[src/rtl/eco_pkg.sv]
// Shared types and sizing helpers for the ECO equivalence-sweep harness blocks.
package eco_pkg;

  typedef enum logic [1:0] {
    S_IDLE    = 2'd0,
    S_SETTLE  = 2'd1,
    S_COMPARE = 2'd2,
    S_DONE    = 2'd3
  } state_t;

  localparam int DEF_W      = 4;
  localparam int DEF_SETTLE = 1;

  // Sweep vector holds both operands; the mismatch counter must reach 2^(2W).
  function automatic int vec_w(input int w);
    return 2 * w;
  endfunction

  function automatic int cnt_w(input int w);
    return 2 * w + 1;
  endfunction

endpackage

[src/rtl/eco_sweep_ctrl.sv]
// Exhaustive operand sweep comparing original vs ECO-patched datapath outputs,
// counting mismatches and capturing the first failing vector.
module eco_sweep_ctrl
  import eco_pkg::*;
#(
  parameter int W            = DEF_W,
  parameter int SETTLE       = DEF_SETTLE,
  parameter bit STOP_ON_FAIL = 1'b0
) (
  input  logic                  clk,
  input  logic                  rst,
  input  logic                  start,
  input  logic                  abort,
  output logic [W-1:0]          dut_a,
  output logic [W-1:0]          dut_b,
  input  logic [W-1:0]          ref_y,
  input  logic [W-1:0]          eco_y,
  output logic                  busy,
  output logic                  done,
  output logic                  pass,
  output logic                  aborted,
  output logic [cnt_w(W)-1:0]   mismatch_cnt,
  output logic [W-1:0]          fail_a,
  output logic [W-1:0]          fail_b,
  output logic [W-1:0]          fail_ref_y,
  output logic [W-1:0]          fail_eco_y
);

  localparam int VW   = vec_w(W);
  localparam int CW   = cnt_w(W);
  localparam int SC_W = (SETTLE > 1) ? $clog2(SETTLE) : 1;

  state_t          state;
  logic [VW-1:0]   vec;
  logic [SC_W-1:0] sc;
  logic            miss;
  logic [CW-1:0]   cnt_nxt;

  always_comb begin
    miss    = (ref_y != eco_y);
    cnt_nxt = mismatch_cnt + CW'(miss);
  end

  assign dut_a = vec[VW-1:W];
  assign dut_b = vec[W-1:0];

  always_ff @(posedge clk) begin
    if (rst) begin
      state        <= S_IDLE;
      vec          <= '0;
      sc           <= '0;
      busy         <= 1'b0;
      done         <= 1'b0;
      pass         <= 1'b0;
      aborted      <= 1'b0;
      mismatch_cnt <= '0;
      fail_a       <= '0;
      fail_b       <= '0;
      fail_ref_y   <= '0;
      fail_eco_y   <= '0;
    end else begin
      case (state)
        S_IDLE: begin
          done <= 1'b0;
          if (start) begin
            state        <= S_SETTLE;
            vec          <= '0;
            sc           <= '0;
            busy         <= 1'b1;
            pass         <= 1'b0;
            aborted      <= 1'b0;
            mismatch_cnt <= '0;
            fail_a       <= '0;
            fail_b       <= '0;
            fail_ref_y   <= '0;
            fail_eco_y   <= '0;
          end
        end
        S_SETTLE: begin
          if (abort) begin
            state   <= S_DONE;
            busy    <= 1'b0;
            done    <= 1'b1;
            aborted <= 1'b1;
            pass    <= 1'b0;
          end else if (sc == SC_W'(SETTLE - 1)) begin
            state <= S_COMPARE;
          end else begin
            sc <= sc + 1'b1;
          end
        end
        S_COMPARE: begin
          // Abort wins: this cycle's comparison is dropped entirely.
          if (abort) begin
            state   <= S_DONE;
            busy    <= 1'b0;
            done    <= 1'b1;
            aborted <= 1'b1;
            pass    <= 1'b0;
          end else begin
            mismatch_cnt <= cnt_nxt;
            if (miss && mismatch_cnt == '0) begin
              fail_a     <= vec[VW-1:W];
              fail_b     <= vec[W-1:0];
              fail_ref_y <= ref_y;
              fail_eco_y <= eco_y;
            end
            if ((miss && STOP_ON_FAIL) || (vec == '1)) begin
              state <= S_DONE;
              busy  <= 1'b0;
              done  <= 1'b1;
              pass  <= (cnt_nxt == '0);
            end else begin
              state <= S_SETTLE;
              vec   <= vec + 1'b1;
              sc    <= '0;
            end
          end
        end
        S_DONE: begin
          done  <= 1'b0;
          state <= S_IDLE;
        end
        default: state <= S_IDLE;
      endcase
    end
  end

endmodule
[config.mk]
export PLATFORM = ihp-sg13g2
export DESIGN_NAME = eco_sweep_ctrl
export DESIGN_NICKNAME = d
export VERILOG_FILES = /design/src/rtl/eco_pkg.sv /design/src/rtl/eco_sweep_ctrl.sv
export SDC_FILE = /design/constraint.sdc
export NUM_CORES = 1
export LEC_CHECK = 0
export ABC_AREA = 1
export BUFFER_PORTS_ARGS = -buffer_cell sg13g2_buf_4
export CAP_MARGIN = 40
export CORE_UTILIZATION = 54
export CTS_BUF_LIST = sg13g2_buf_4
export DETAILED_ROUTE_END_ITERATION = 10
export PLACE_DENSITY = 0.8
export SLEW_MARGIN = 5
export SYNTH_ARGS = -nofsm -noshare
export SYNTH_HDL_FRONTEND = slang
export SYNTH_SLANG_ARGS = --single-unit
[constraint.sdc]
create_clock -name clk -period 1.9 [get_ports clk]
set_input_delay 0.19 -clock clk [delete_from_list [all_inputs] [get_ports clk]]
set_output_delay 0.19 -clock clk [all_outputs]
set_load 0.03 [all_outputs]
=== Yosys cells after proc, flatten, opt, wreduce, memory -nomap -nowiden ===
Index checks and enable logic that the tools add are counted.

* Add/subtract/negate cells: 3
* Eq/ne operators: 14
* Muxes and demuxes: 45
* Reductions and logical operators: 17

{| class="wikitable"
|+ Operators with widths
! kind !! number
|-
| 2-to-1 mux 4 bit || 9
|-
| one-hot mux 4 bit (2 select lines) || 4
|-
| 2-to-1 mux 8 bit || 3
|-
| zero test 9 bit || 2
|-
| 2-to-1 mux 9 bit || 2
|-
| one-hot mux 9 bit (2 select lines) || 1
|-
| one-hot mux 8 bit (2 select lines) || 1
|-
| 2-to-1 mux 1 bit || 14
|-
| inequality test 2 bit (second input constant) || 6
|-
| one-hot mux 1 bit (3 select lines) || 4
|-
| AND reduction 4 bit || 3
|-
| 2-to-1 mux 2 bit || 5
|-
| adder 9 x 1 -> 9 bit || 1
|-
| adder 8 x 1 -> 8 bit (second input constant) || 1
|-
| equality test 8 bit (second input constant) || 1
|-
| one-hot mux 2 bit (4 select lines) || 1
|-
| inequality test 3 bit (second input constant) || 2
|-
| AND reduction 3 bit || 2
|-
| AND reduction 5 bit || 1
|-
| equality test 2 bit (second input constant) || 2
|-
| inequality test 4 bit || 1
|-
| AND reduction 2 bit || 2
|-
| nonzero test 2 bit || 2
|-
| OR reduction 2 bit || 2
|-
| 7 further kinds || 7
|}

* Register bits: 40
* Input bits: 12
* Output and inout bits: 37
* Word-level logic and storage cells: 91

=== Longest topological paths before layout ===
Gate-level depths: netlist of run 1.

* Depth in word-level cells: 6
* Depth in mapped cells: 16
* Depth with buffers taken out: 16

=== Worst setup path before layout of run 1 ===
No wires, ideal clock.

* Path kind: register to register
* From: reg vec[0]
* To: reg vec[4]
* Setup time: 119 ps
* Arrival time: 1,352 ps
* Required time: 1,781 ps
* Setup slack: 429 ps
* Cell stages (with the launch flop): 17
* Path buffers: 0
* Clock period less this slack: 1,471 ps
* Path through: dfrbpq_1 > nand2_2 > inv_2 > nand2_2 > nor2_2 > nand3_1 > nand2_2 > nand2_2 > nor2_2 > nor2_2 > nor2_2 > inv_2 > nor2_2 > nand2_2 > inv_2 > nand2_2 > nor2b_1

* Cells in the longest elaborated chain, start to end: 4
* Elaborated cells between the ends (all ways): 7
* Those cells by class: add/sub: 1; eq/ne: 2; mux: 3; reduce/logical: 1

{| class="wikitable"
|+ RTL lines
! what !! RTL line !! RTL
|-
| from (decl) || eco_sweep_ctrl.sv:34 || <nowiki>logic [VW-1:0] vec;</nowiki>
|-
| from (signal assigned) || eco_sweep_ctrl.sv:115 || <nowiki>vec <= vec + 1'b1;</nowiki>
|-
| adder 8 x 1 -> 8 bit || eco_sweep_ctrl.sv:115 ||
|-
| 2-to-1 mux 8 bit || eco_sweep_ctrl.sv:108 || <nowiki>if ((miss && STOP_ON_FAIL) || (vec == '1)) begin</nowiki>
|-
| 2-to-1 mux 8 bit || eco_sweep_ctrl.sv:94 || <nowiki>if (abort) begin</nowiki>
|-
| one-hot mux 8 bit (2 select lines) || eco_sweep_ctrl.sv:62 || <nowiki>case (state)</nowiki>
|}

Parallel ways exist; a longest one is shown, timed or not. The select of a mux whose other input is x is not followed.
A chain may end at the register's enable or synchronous reset.

==> results.json, run 1 <==
{
  "r2r-end": "fail_eco_y[0]",
  "post_dp_cell_area_mm2": 0.00473,
  "synthTopCellsByArea": "sg13g2_dfrbpq_1, sg13g2_a21oi_1, sg13g2_nand2_1, sg13g2_nand3_1, sg13g2_nor2_1",
  "antenna_diode_count": 0,
  "holdPathEnd": "fail_b[0]",
  "grt_start_max_net_pins": 9,
  "drv.max_cap_violation_count": 0,
  "total_leakage_power_nw": 135,
  "fin_setup_tns_ps": 0,
  "max_clock_freq_ghz": 0.623,
  "rsz0062_at_grt": "no",
  "routed_via_density": 5.23,
  "post_cts.repair.setup_buffers": 0,
  "fin_ws_ps": 294,
  "hold_crit_depth": 2,
  "detail_route.drc_violations": 0,
  "start_of_the_worst_register_to_register_path": "vec[1]",
  "initial_antenna_violation_count": 0,
  "critical_path_class": "reg -> reg",
  "timing.max_slew.rel_slack_pct": 90.6,
  "cts_num_sinks": 39,
  "post_route_cells_drive_above_1_share_pct": 21.8,
  "fin_crit_ps": 1610,
  "insertion_delay_ps": 220,
  "cell_area_synth_mm2": 0.00376,
  "dpl.cell_count": 343,
  "drt_first_iter_violations": 74,
  "max-clock-path-buffers": 2,
  "yosys.cell_count.top_type": "sg13g2_dfrbpq_1",
  "gp_congestion": 0.510,
  "post-route-cell-area_mm2": 0.00487,
  "synth-seq-area-share_pct": 50.8,
  "cts_buffers": 9,
  "core_mm2": 0.00659,
  "num_rows": 21,
  "crit_start": "vec[1]",
  "synth_area_per_cell_um2": 14.8,
  "grt_first_pass_wirelength_um": 11800,
  "maximum_resistive_drop_on_vdd_uv": 3540,
  "drt_pre_antenna_iters": 4,
  "synthDistinctLibCells": 25,
  "maxSlewViolCount": 0,
  "synthFlopType": "sg13g2_dfrbpq_1",
  "hold_class": "in -> reg",
  "place_hpwl_um": 5770,
  "cp-start-kind": "register",
  "netlist_instances": 254,
  "die_h_um": 118,
  "final_min_period_over_clock_period_pct": 84.5,
  "post_cts_resize_count": 0,
  "arrival_ps": 1690,
  "clock_skew_ps": 4.83,
  "setup_viol": 0,
  "hp-start": "rst",
  "multi_input_area_mm2": 0.00159,
  "start_util_pct": 57.0,
  "antenna_violating_nets_left": 0,
  "preCtsSetupSlack_ps": 277,
  "post-synth-top-area-cell": "sg13g2_dfrbpq_1",
  "final_cell_count_no_fill": 353,
  "grt_overflow_total": 0,
  "cts_tree": "built",
  "global_route.usage.total_pct": 7.55,
  "crit_required_ps": 1990,
  "whs_ps": 122,
  "synthToLayoutAreaGrowth_pct": 29.6,
  "regArea_mm2": 0.00191,
  "nFillCells": 315,
  "cts_htree_levels": 3,
  "drt_wl_total_um": 7150,
  "via_count_of_the_first_global_routing_pass": 1942,
  "critPathCaptureType": "register",
  "detail_route.wl_per_cell_um": 20.2,
  "io_pins": 49,
  "crit_path_max_fanout": 8,
  "cellPowerDensity_mw_per_mm2": 386,
  "die_area_mm2": 0.0140,
  "rr_worst_depth": 15,
  "path_clk_slew_ps": 40,
  "die_w_um": 118,
  "postCtsHoldBufs": 0,
  "tightestPinTransition_ps": 236,
  "post_synth_most_frequent_cells": "sg13g2_dfrbpq_1, sg13g2_a21oi_1, sg13g2_nand2_1",
  "finalHoldViolCount": 0,
  "n_tap_cell": 0,
  "run_status": "complete, no violations",
  "yosysWarnings": 1,
  "r2r_setup_slk_ps": 290,
  "placement.io_buffers": 48,
  "post_synthesis_register_bit_count": 39,
  "drv_fanout": 0,
  "detailroute.via_count": 1845,
  "finish.net_count": 366,
  "yosysTopAreaCellShare_pct": 50.8,
  "cts-root-buf": "sg13g2_buf_4"
}
cells in the final DEF, fill, tap and decap left out:
| cell | Yosys | final |
|---|---|---|
| sg13g2_nand3_1 | 20 | 20 |
| sg13g2_nor4_1 | 1 | 1 |
| sg13g2_nand2b_1 | 2 | 2 |
| sg13g2_a221oi_1 | 1 | 1 |
| sg13g2_nor2_2 | 6 | 6 |
| sg13g2_buf_1 | 6 | 11 |
| sg13g2_inv_4 | 1 | 1 |
| sg13g2_o21ai_1 | 6 | 6 |
| sg13g2_dfrbpq_1 | 39 | 39 |
| sg13g2_a22oi_1 | 2 | 2 |
| sg13g2_nor2_1 | 24 | 24 |
| sg13g2_xnor2_1 | 6 | 6 |
| sg13g2_nor2b_1 | 3 | 3 |
| sg13g2_inv_2 | 5 | 5 |
| sg13g2_nand2_1 | 35 | 35 |
| sg13g2_a21oi_1 | 36 | 36 |
| sg13g2_inv_1 | 24 | 25 |
| sg13g2_nand4_1 | 4 | 4 |
| sg13g2_buf_4 | 0 | 57 |
| sg13g2_xor2_1 | 3 | 3 |
| sg13g2_tiehi | 1 | 39 |
| sg13g2_a21o_1 | 1 | 1 |
| sg13g2_nand2_2 | 8 | 8 |
| sg13g2_nor3_1 | 18 | 18 |
where the power goes:
part	switching, W	internal (W)	total (W)
Sequential	0.0000232	0.00119	0.00121
Combinational	0.000197	0.000118	0.000315
Clock	0.000181	0.000175	0.000356
layer usage:
metal | routed length [um] | vias up | GRT usage, %
Metal5 | 0 | - | 0
Metal4 | 241 | 0 | 0.339
Metal3 | 2830 | 39 | 10.5
Metal2 | 4080 | 769 | 20.7
Metal1 | - | 1037 | -
worst max path at each step:
stage	depth (start not counted)	slack, ps	endpoint
5_1_grt	13	100	fail_eco_y[0]
3_5_place_dp	12	280	pass
4_1_cts	15	300	fail_eco_y[0]
6_report	15	290	fail_eco_y[0]
3_3_place_gp	11	390	pass
2_1_floorplan	16	430	vec[4]
cell type report:
type	instances	share of cell area [%]
Clock buffer	9	2.68
Clock inverter	1	0.112
Inverter	30	3.65
Multi-Input combinational cell	176	32.6
Sequential cell	39	39.2
Tie cell	39	5.81
Timing Repair Buffer	59	15.9
through the flow:
stage / total power (W) / util, %
after global placement: 0.00153 / 71.8
after floorplan: 0.00142 / -
final: 0.00188 / 73.9
after global routing: 0.00197 / 73.9
after CTS: 0.00190 / 73.9
after detailed placement: 0.00154 / 71.8
cells by family (layout without fill, tap and decap cells):
logic type / after synthesis / after routing / synth area share (%)
XOR/XNOR: 9 / 9 / 3.48
AO/OA/AOI/OAI: 46 / 46 / 11.4
AND/OR/NAND/NOR: 121 / 121 / 27.3
buffers and inverters: 38 / 99 / 6.76
other: 1 / 39 / 0.193
flip-flops: 39 / 39 / 50.8
worst max-delay path: stages, from the launching register on:
cell	delay [ps]
sg13g2_dfrbpq_1	230
sg13g2_nand2_2	80
sg13g2_inv_2	40
sg13g2_nand2_2	60
sg13g2_nor2_2	80
sg13g2_nand3_1	120
sg13g2_nand2_2	70
sg13g2_nand2_2	80
sg13g2_nor2_2	90
sg13g2_nor2_2	80
sg13g2_inv_4	40
sg13g2_nand2_2	100
sg13g2_inv_2	60
sg13g2_buf_1	170
sg13g2_nor2_1	70
sg13g2_nor3_1	100
registers in the layout (all words and copies together) (netlist names):
name and count:
mismatch_cnt 9, vec 8, fail_a 4, fail_b 4, fail_eco_y 4, fail_ref_y 4, state 2, aborted 1
busy 1, done 1, pass 1
No activity file was read; power rests on OpenSTA's default activity.
==> run 2: changes to the inputs <==
Clock period 1.9 ns to 1.6 ns, I/O delays scaled along.
==> results.json, run 2 (synthesized netlist as in run 1, its figures left out) <==
{
  "run_status": "complete, no violations",
  "insertion_delay_ps": 220,
  "core_mm2": 0.00659,
  "critical_path.endpoint": "fail_b[1]",
  "cts_buffers": 9,
  "critical_path_class": "reg -> reg",
  "synthToLayoutAreaGrowth_pct": 31.6,
  "critPathCaptureType": "register",
  "drt_wl_total_um": 6980,
  "final_min_period_over_clock_period_pct": 92.0,
  "io_pins": 49,
  "slowest_delay_ps": 210,
  "finalHoldViolCount": 0,
  "cts_tree": "built",
  "timing.max_slew.rel_slack_pct": 90.8,
  "start_util_pct": 57.0,
  "maxSlewViolCount": 0,
  "fin_setup_tns_ps": 0,
  "max-clock-path-buffers": 2,
  "gp_congestion": 0.502,
  "r2r_setup_slk_ps": 130,
  "die_w_um": 118,
  "post_route_cells_drive_above_1_share_pct": 22.4,
  "cellPowerDensity_mw_per_mm2": 454,
  "post-route-cell-area_mm2": 0.00495,
  "antenna_diode_count": 0,
  "grt_overflow_total": 0,
  "regArea_mm2": 0.00191,
  "die_area_mm2": 0.0140,
  "detailroute.via_count": 1908,
  "finish.utilization_pct": 75.0,
  "initial_antenna_violation_count": 0,
  "post_dp_cell_area_mm2": 0.00476,
  "crit_family": "simple AND/OR/NAND/NOR gates",
  "start_of_the_worst_register_to_register_path": "vec[1]",
  "place_hpwl_um": 5690,
  "maximum_resistive_drop_on_vdd_uv": 3000,
  "finish.net_count": 374,
  "multi_input_area_mm2": 0.00159,
  "grt_start_max_net_pins": 9,
  "grt_first_pass_wirelength_um": 11300,
  "crit_path_cell_trace": "nand2_2 > inv_2 > nand2_2 > nor2_2 > nand3_1 > nand2_2 > nand2_2 > nor2_2 > nor2_2 > inv_4 > nand2_2 > buf_1 > buf_1 > nand2_1 > a21oi_1",
  "largest_reg_flops": 9,
  "hold_class": "in -> reg",
  "die_h_um": 118,
  "cts-root-buf": "sg13g2_buf_4",
  "timing.critical_path.depth": 15,
  "crit_start": "vec[1]",
  "largestRegisters": "mismatch_cnt: 9 flops, vec: 8 flops",
  "cts_num_sinks": 39,
  "clock_skew_ps": 3.81,
  "detail_route.wl_per_cell_um": 19.3,
  "path_clk_slew_ps": 40,
  "metal2_length_um": 3820,
  "fin_crit_ps": 1470,
  "layout_common_cells": "sg13g2_buf_4, sg13g2_tiehi, sg13g2_dfrbpq_1",
  "total_leakage_power_nw": 131,
  "drv_fanout": 0,
  "arrival_ps": 1580,
  "max_clock_freq_ghz": 0.679,
  "critical_path.most_common_cell": "sg13g2_nand2_2",
  "num_rows": 21,
  "n_tap_cell": 0,
  "routed-wl-metal3_um": 2980,
  "detail_route.drc_violations": 0,
  "postCtsHoldBufs": 0,
  "antenna_violating_nets_left": 0,
  "setup_viol": 0,
  "rr_worst_depth": 15,
  "crit_required_ps": 1700,
  "placement.io_buffers": 48,
  "drv.max_cap_violation_count": 0,
  "commonest_non_fill_non_tap_cell_in_the_layout": "sg13g2_buf_4",
  "timing.critical_path.buf_inv": 4,
  "register_with_the_highest_flop_count": "mismatch_cnt",
  "tightestPinTransition_ps": 230,
  "global_route.usage.total_pct": 7.18,
  "drt_pre_antenna_iters": 4,
  "metal4_length_um": 181,
  "cp-start-kind": "register",
  "cts_htree_levels": 3,
  "via_count_of_the_first_global_routing_pass": 1950,
  "cpMaxStageDelayCell": "sg13g2_dfrbpq_2",
  "crit_path_max_fanout": 6,
  "r2r-end": "fail_b[1]",
  "routed_via_density": 5.29,
  "drt_first_iter_violations": 111,
  "nFillCells": 316
}
[run 2: cell types whose count changed in the layout (fill, tap and decap cells not counted), sizes merged]
cell and delta:
buf +8
[run 2: worst register-to-register path, delay by kind of cell, from the launching register on]
kind,cells,stage delay (ps)
DFF,1,210
AOI/OAI and AO/OA,1,60
and+or+nand+nor,10,760
buffers and inverters,4,330
[run 2: cell type report]
type	count	area share (%)
Sequential cell	39	38.7
Multi-Input combinational cell	176	32.2
Timing Repair Buffer	67	17.0
Tie cell	39	5.72
Inverter	30	3.60
Clock buffer	9	2.64
Clock inverter	1	0.110
[run 2: per-layer routing]
metal / vias to the layer above / share of wire (%) / track usage (%)
Metal1: 1040 / - / -
Metal5: - / 0 / 0
Metal3: 32 / 43 / 11.0
Metal2: 836 / 55 / 18.6
Metal4: 0 / 2.6 / 0.102
[run 2: worst min path at each step]
stage	startpoint	endpoint	slack [ps]	cells after the start
finish	rst	fail_a[1]	100	2
global route	rst	fail_a[1]	90	2
detailed placement	fail_a[0]	fail_a[0]	300	2
floorplan	eco_y[3]	fail_eco_y[3]	280	2
CTS	rst	fail_a[1]	100	2
global placement	fail_a[0]	fail_a[0]	300	2
[run 2: where the power goes]
part	switching [W]	internal, W	total, W
Combinational	0.000239	0.000152	0.000391
Clock	0.000211	0.000208	0.000418
Sequential	0.0000272	0.00141	0.00144
Total	0.000476	0.00177	0.00225
[run 2: repair_timing]
action | CTS | global route
setup buffers | 0 | 5
setup endpoints to repair | 0 | 16
resized for setup | 0 | 4
[run 2: metrics by stage]
step | instances | setup slack, ps | total power [W] | hold slack (ps)
3_5_place_dp | 346 | 54.1 | 0.00183 | 300
4_1_cts | 356 | 74.2 | 0.00225 | 96.1
6_report | 361 | 128 | 0.00225 | 101
3_3_place_gp | 346 | 115 | 0.00183 | 295
5_1_grt | 361 | -1.32 | 0.00234 | 86.3
2_1_floorplan | 292 | 129 | 0.00169 | 282
==> run 3: changes to the inputs <==
Clock period 1.6 ns to 1.77 ns, I/O delays scaled along.
==> results.json, run 3 (synthesized netlist as in run 1, its figures left out) <==
{
  "run_status": "complete, no violations",
  "io_pins": 49,
  "largestRegisters": "mismatch_cnt: 9 flops, vec: 8 flops",
  "antenna_diode_count": 0,
  "synthToLayoutAreaGrowth_pct": 29.6,
  "critical_path.endpoint": "fail_eco_y[0]",
  "dpl.cell_count": 343,
  "die_area_mm2": 0.0140,
  "clock_power_share_pct": 18.8,
  "cts_tree": "built",
  "detail_route.wl_per_cell_um": 19.9,
  "critPathCaptureType": "register",
  "drt_pre_antenna_iters": 4,
  "initial_antenna_violation_count": 0,
  "setup_viol": 0,
  "finish.net_count": 366,
  "r2r_setup_slk_ps": 230,
  "drt_wl_total_um": 7030,
  "largest_reg_flops": 9,
  "globalRoutemetal3Util_pct": 10.5,
  "rsz0062_at_grt": "no",
  "finish.utilization_pct": 73.9,
  "critical_path_class": "reg -> reg",
  "crit_path_max_fanout": 8,
  "die_w_um": 118,
  "gp_congestion": 0.512,
  "start_util_pct": 57.0,
  "post_cts.repair.setup_buffers": 0,
  "final_min_period_over_clock_period_pct": 86.8,
  "grt_util_metal2_pct": 20.5,
  "placement.io_buffers": 48,
  "post_dp_cell_area_mm2": 0.00474,
  "hp-start": "eco_y[3]",
  "total_leakage_power_nw": 138,
  "r2r-end": "fail_eco_y[0]",
  "place_hpwl_um": 5730,
  "crit_start": "vec[0]",
  "routed_via_density": 5.25,
  "max-clock-path-buffers": 2,
  "gr-usage-metal4_pct": 0,
  "register_with_the_highest_flop_count": "mismatch_cnt",
  "clock_skew_ps": 3.82,
  "cts_htree_levels": 3,
  "crit_required_ps": 1860,
  "drv_fanout": 0,
  "maxSlewViolCount": 0,
  "num_rows": 21,
  "cts-root-buf": "sg13g2_buf_4",
  "finalHoldViolCount": 0,
  "commonest_non_fill_non_tap_cell_in_the_layout": "sg13g2_buf_4",
  "power_switching_w": 0.000431,
  "grt_start_max_net_pins": 9,
  "hold_class": "in -> reg",
  "cts_buffers": 9,
  "antenna_violating_nets_left": 0,
  "layout_common_cells": "sg13g2_buf_4, sg13g2_dfrbpq_1, sg13g2_tiehi",
  "postCtsHoldBufs": 0,
  "insertion_delay_ps": 230,
  "fin_crit_ps": 1540,
  "arrival_ps": 1630,
  "grt_first_pass_wirelength_um": 11400,
  "die_h_um": 118,
  "max_clock_freq_ghz": 0.651,
  "maximum_resistive_drop_on_vdd_uv": 3170,
  "cellPowerDensity_mw_per_mm2": 415,
  "n_tap_cell": 0,
  "grt_overflow_total": 0,
  "detailroute.via_count": 1853,
  "final_cell_count_no_fill": 353,
  "path_clk_slew_ps": 40,
  "p_total_w": 0.00202,
  "drt_first_iter_violations": 78,
  "fin_setup_tns_ps": 0,
  "core_mm2": 0.00659,
  "nFillCells": 305,
  "power.share.switching_pct": 21.3,
  "via_count_of_the_first_global_routing_pass": 1943,
  "drv.max_cap_violation_count": 0,
  "post-route-cell-area_mm2": 0.00487,
  "cp-start-kind": "register",
  "rr_worst_depth": 15,
  "timing.max_slew.rel_slack_pct": 90.3,
  "tightestPinTransition_ps": 243,
  "power_share_of_the_sequential_group_pct": 64.3,
  "start_of_the_worst_register_to_register_path": "vec[0]",
  "global_route.usage.total_pct": 7.44,
  "cts_num_sinks": 39,
  "power.internal_w": 0.00159,
  "post_route_cells_drive_above_1_share_pct": 22.1,
  "comb_power_share_pct": 16.9,
  "detail_route.drc_violations": 0,
  "post_cts_resize_count": 0,
  "busiest_layer_in_global_routing": "Metal2"
}
-- run 3: layout make-up --
cell class,count,area [um2],share of cell area [%]
Multi-Input combinational cell,176,1590,32.6
Clock buffer,9,131,2.68
Sequential cell,39,1910,39.2
Timing Repair Buffer,59,778,16.0
Tie cell,39,283,5.81
Inverter,30,178,3.65
Clock inverter,1,5.44,0.112
-- run 3: power groups by stage --
stage	sequential, W	clock (W)	combinational (W)
detailed placement	0.00131	0	0.000342
global route	0.00130	0.000424	0.000380
CTS	0.00130	0.000389	0.000345
finish	0.00130	0.000380	0.000342
floorplan	0.00136	0	0.000166
global placement	0.00131	0	0.000336
-- run 3: routing by layer --
| layer | part of all wire (%) | routed length (um) | up-vias |
|---|---|---|---|
| Metal1 | - | - | 1028 |
| Metal2 | 57 | 4020 | 788 |
| Metal3 | 40 | 2830 | 37 |
| Metal4 | 2.6 | 180 | 0 |
| Metal5 | 0 | 0 | - |
-- run 3: worst min-delay path by stage --
stage,depth (start not counted),endpoint
6_report,3,fail_eco_y[3]
5_1_grt,3,fail_ref_y[2]
4_1_cts,3,fail_eco_y[3]
3_5_place_dp,2,fail_a[3]
3_3_place_gp,2,fail_a[3]
2_1_floorplan,2,fail_eco_y[3]
-- run 3: per-stage QoR --
| step | setup slack [ps] | hold slack, ps |
|---|---|---|
| after CTS | 227 | 140 |
| after global placement | 245 | 293 |
| after global routing | 74.4 | 137 |
| after floorplan | 299 | 299 |
| after detailed placement | 194 | 297 |
| final | 234 | 149 |
-- run 3: critical path, cell delays in order (launching register included) --
cell and delay [ps]:
sg13g2_dfrbpq_1 240, sg13g2_nand2_2 80, sg13g2_inv_2 40, sg13g2_nand2_2 60, sg13g2_nor2_2 80, sg13g2_nand3_1 120
sg13g2_nand2_2 70, sg13g2_nand2_2 80, sg13g2_nor2_2 90, sg13g2_nor2_2 70, sg13g2_inv_4 40, sg13g2_nand2_2 100
sg13g2_inv_2 60, sg13g2_buf_2 130, sg13g2_nor2_1 50, sg13g2_nor3_1 90
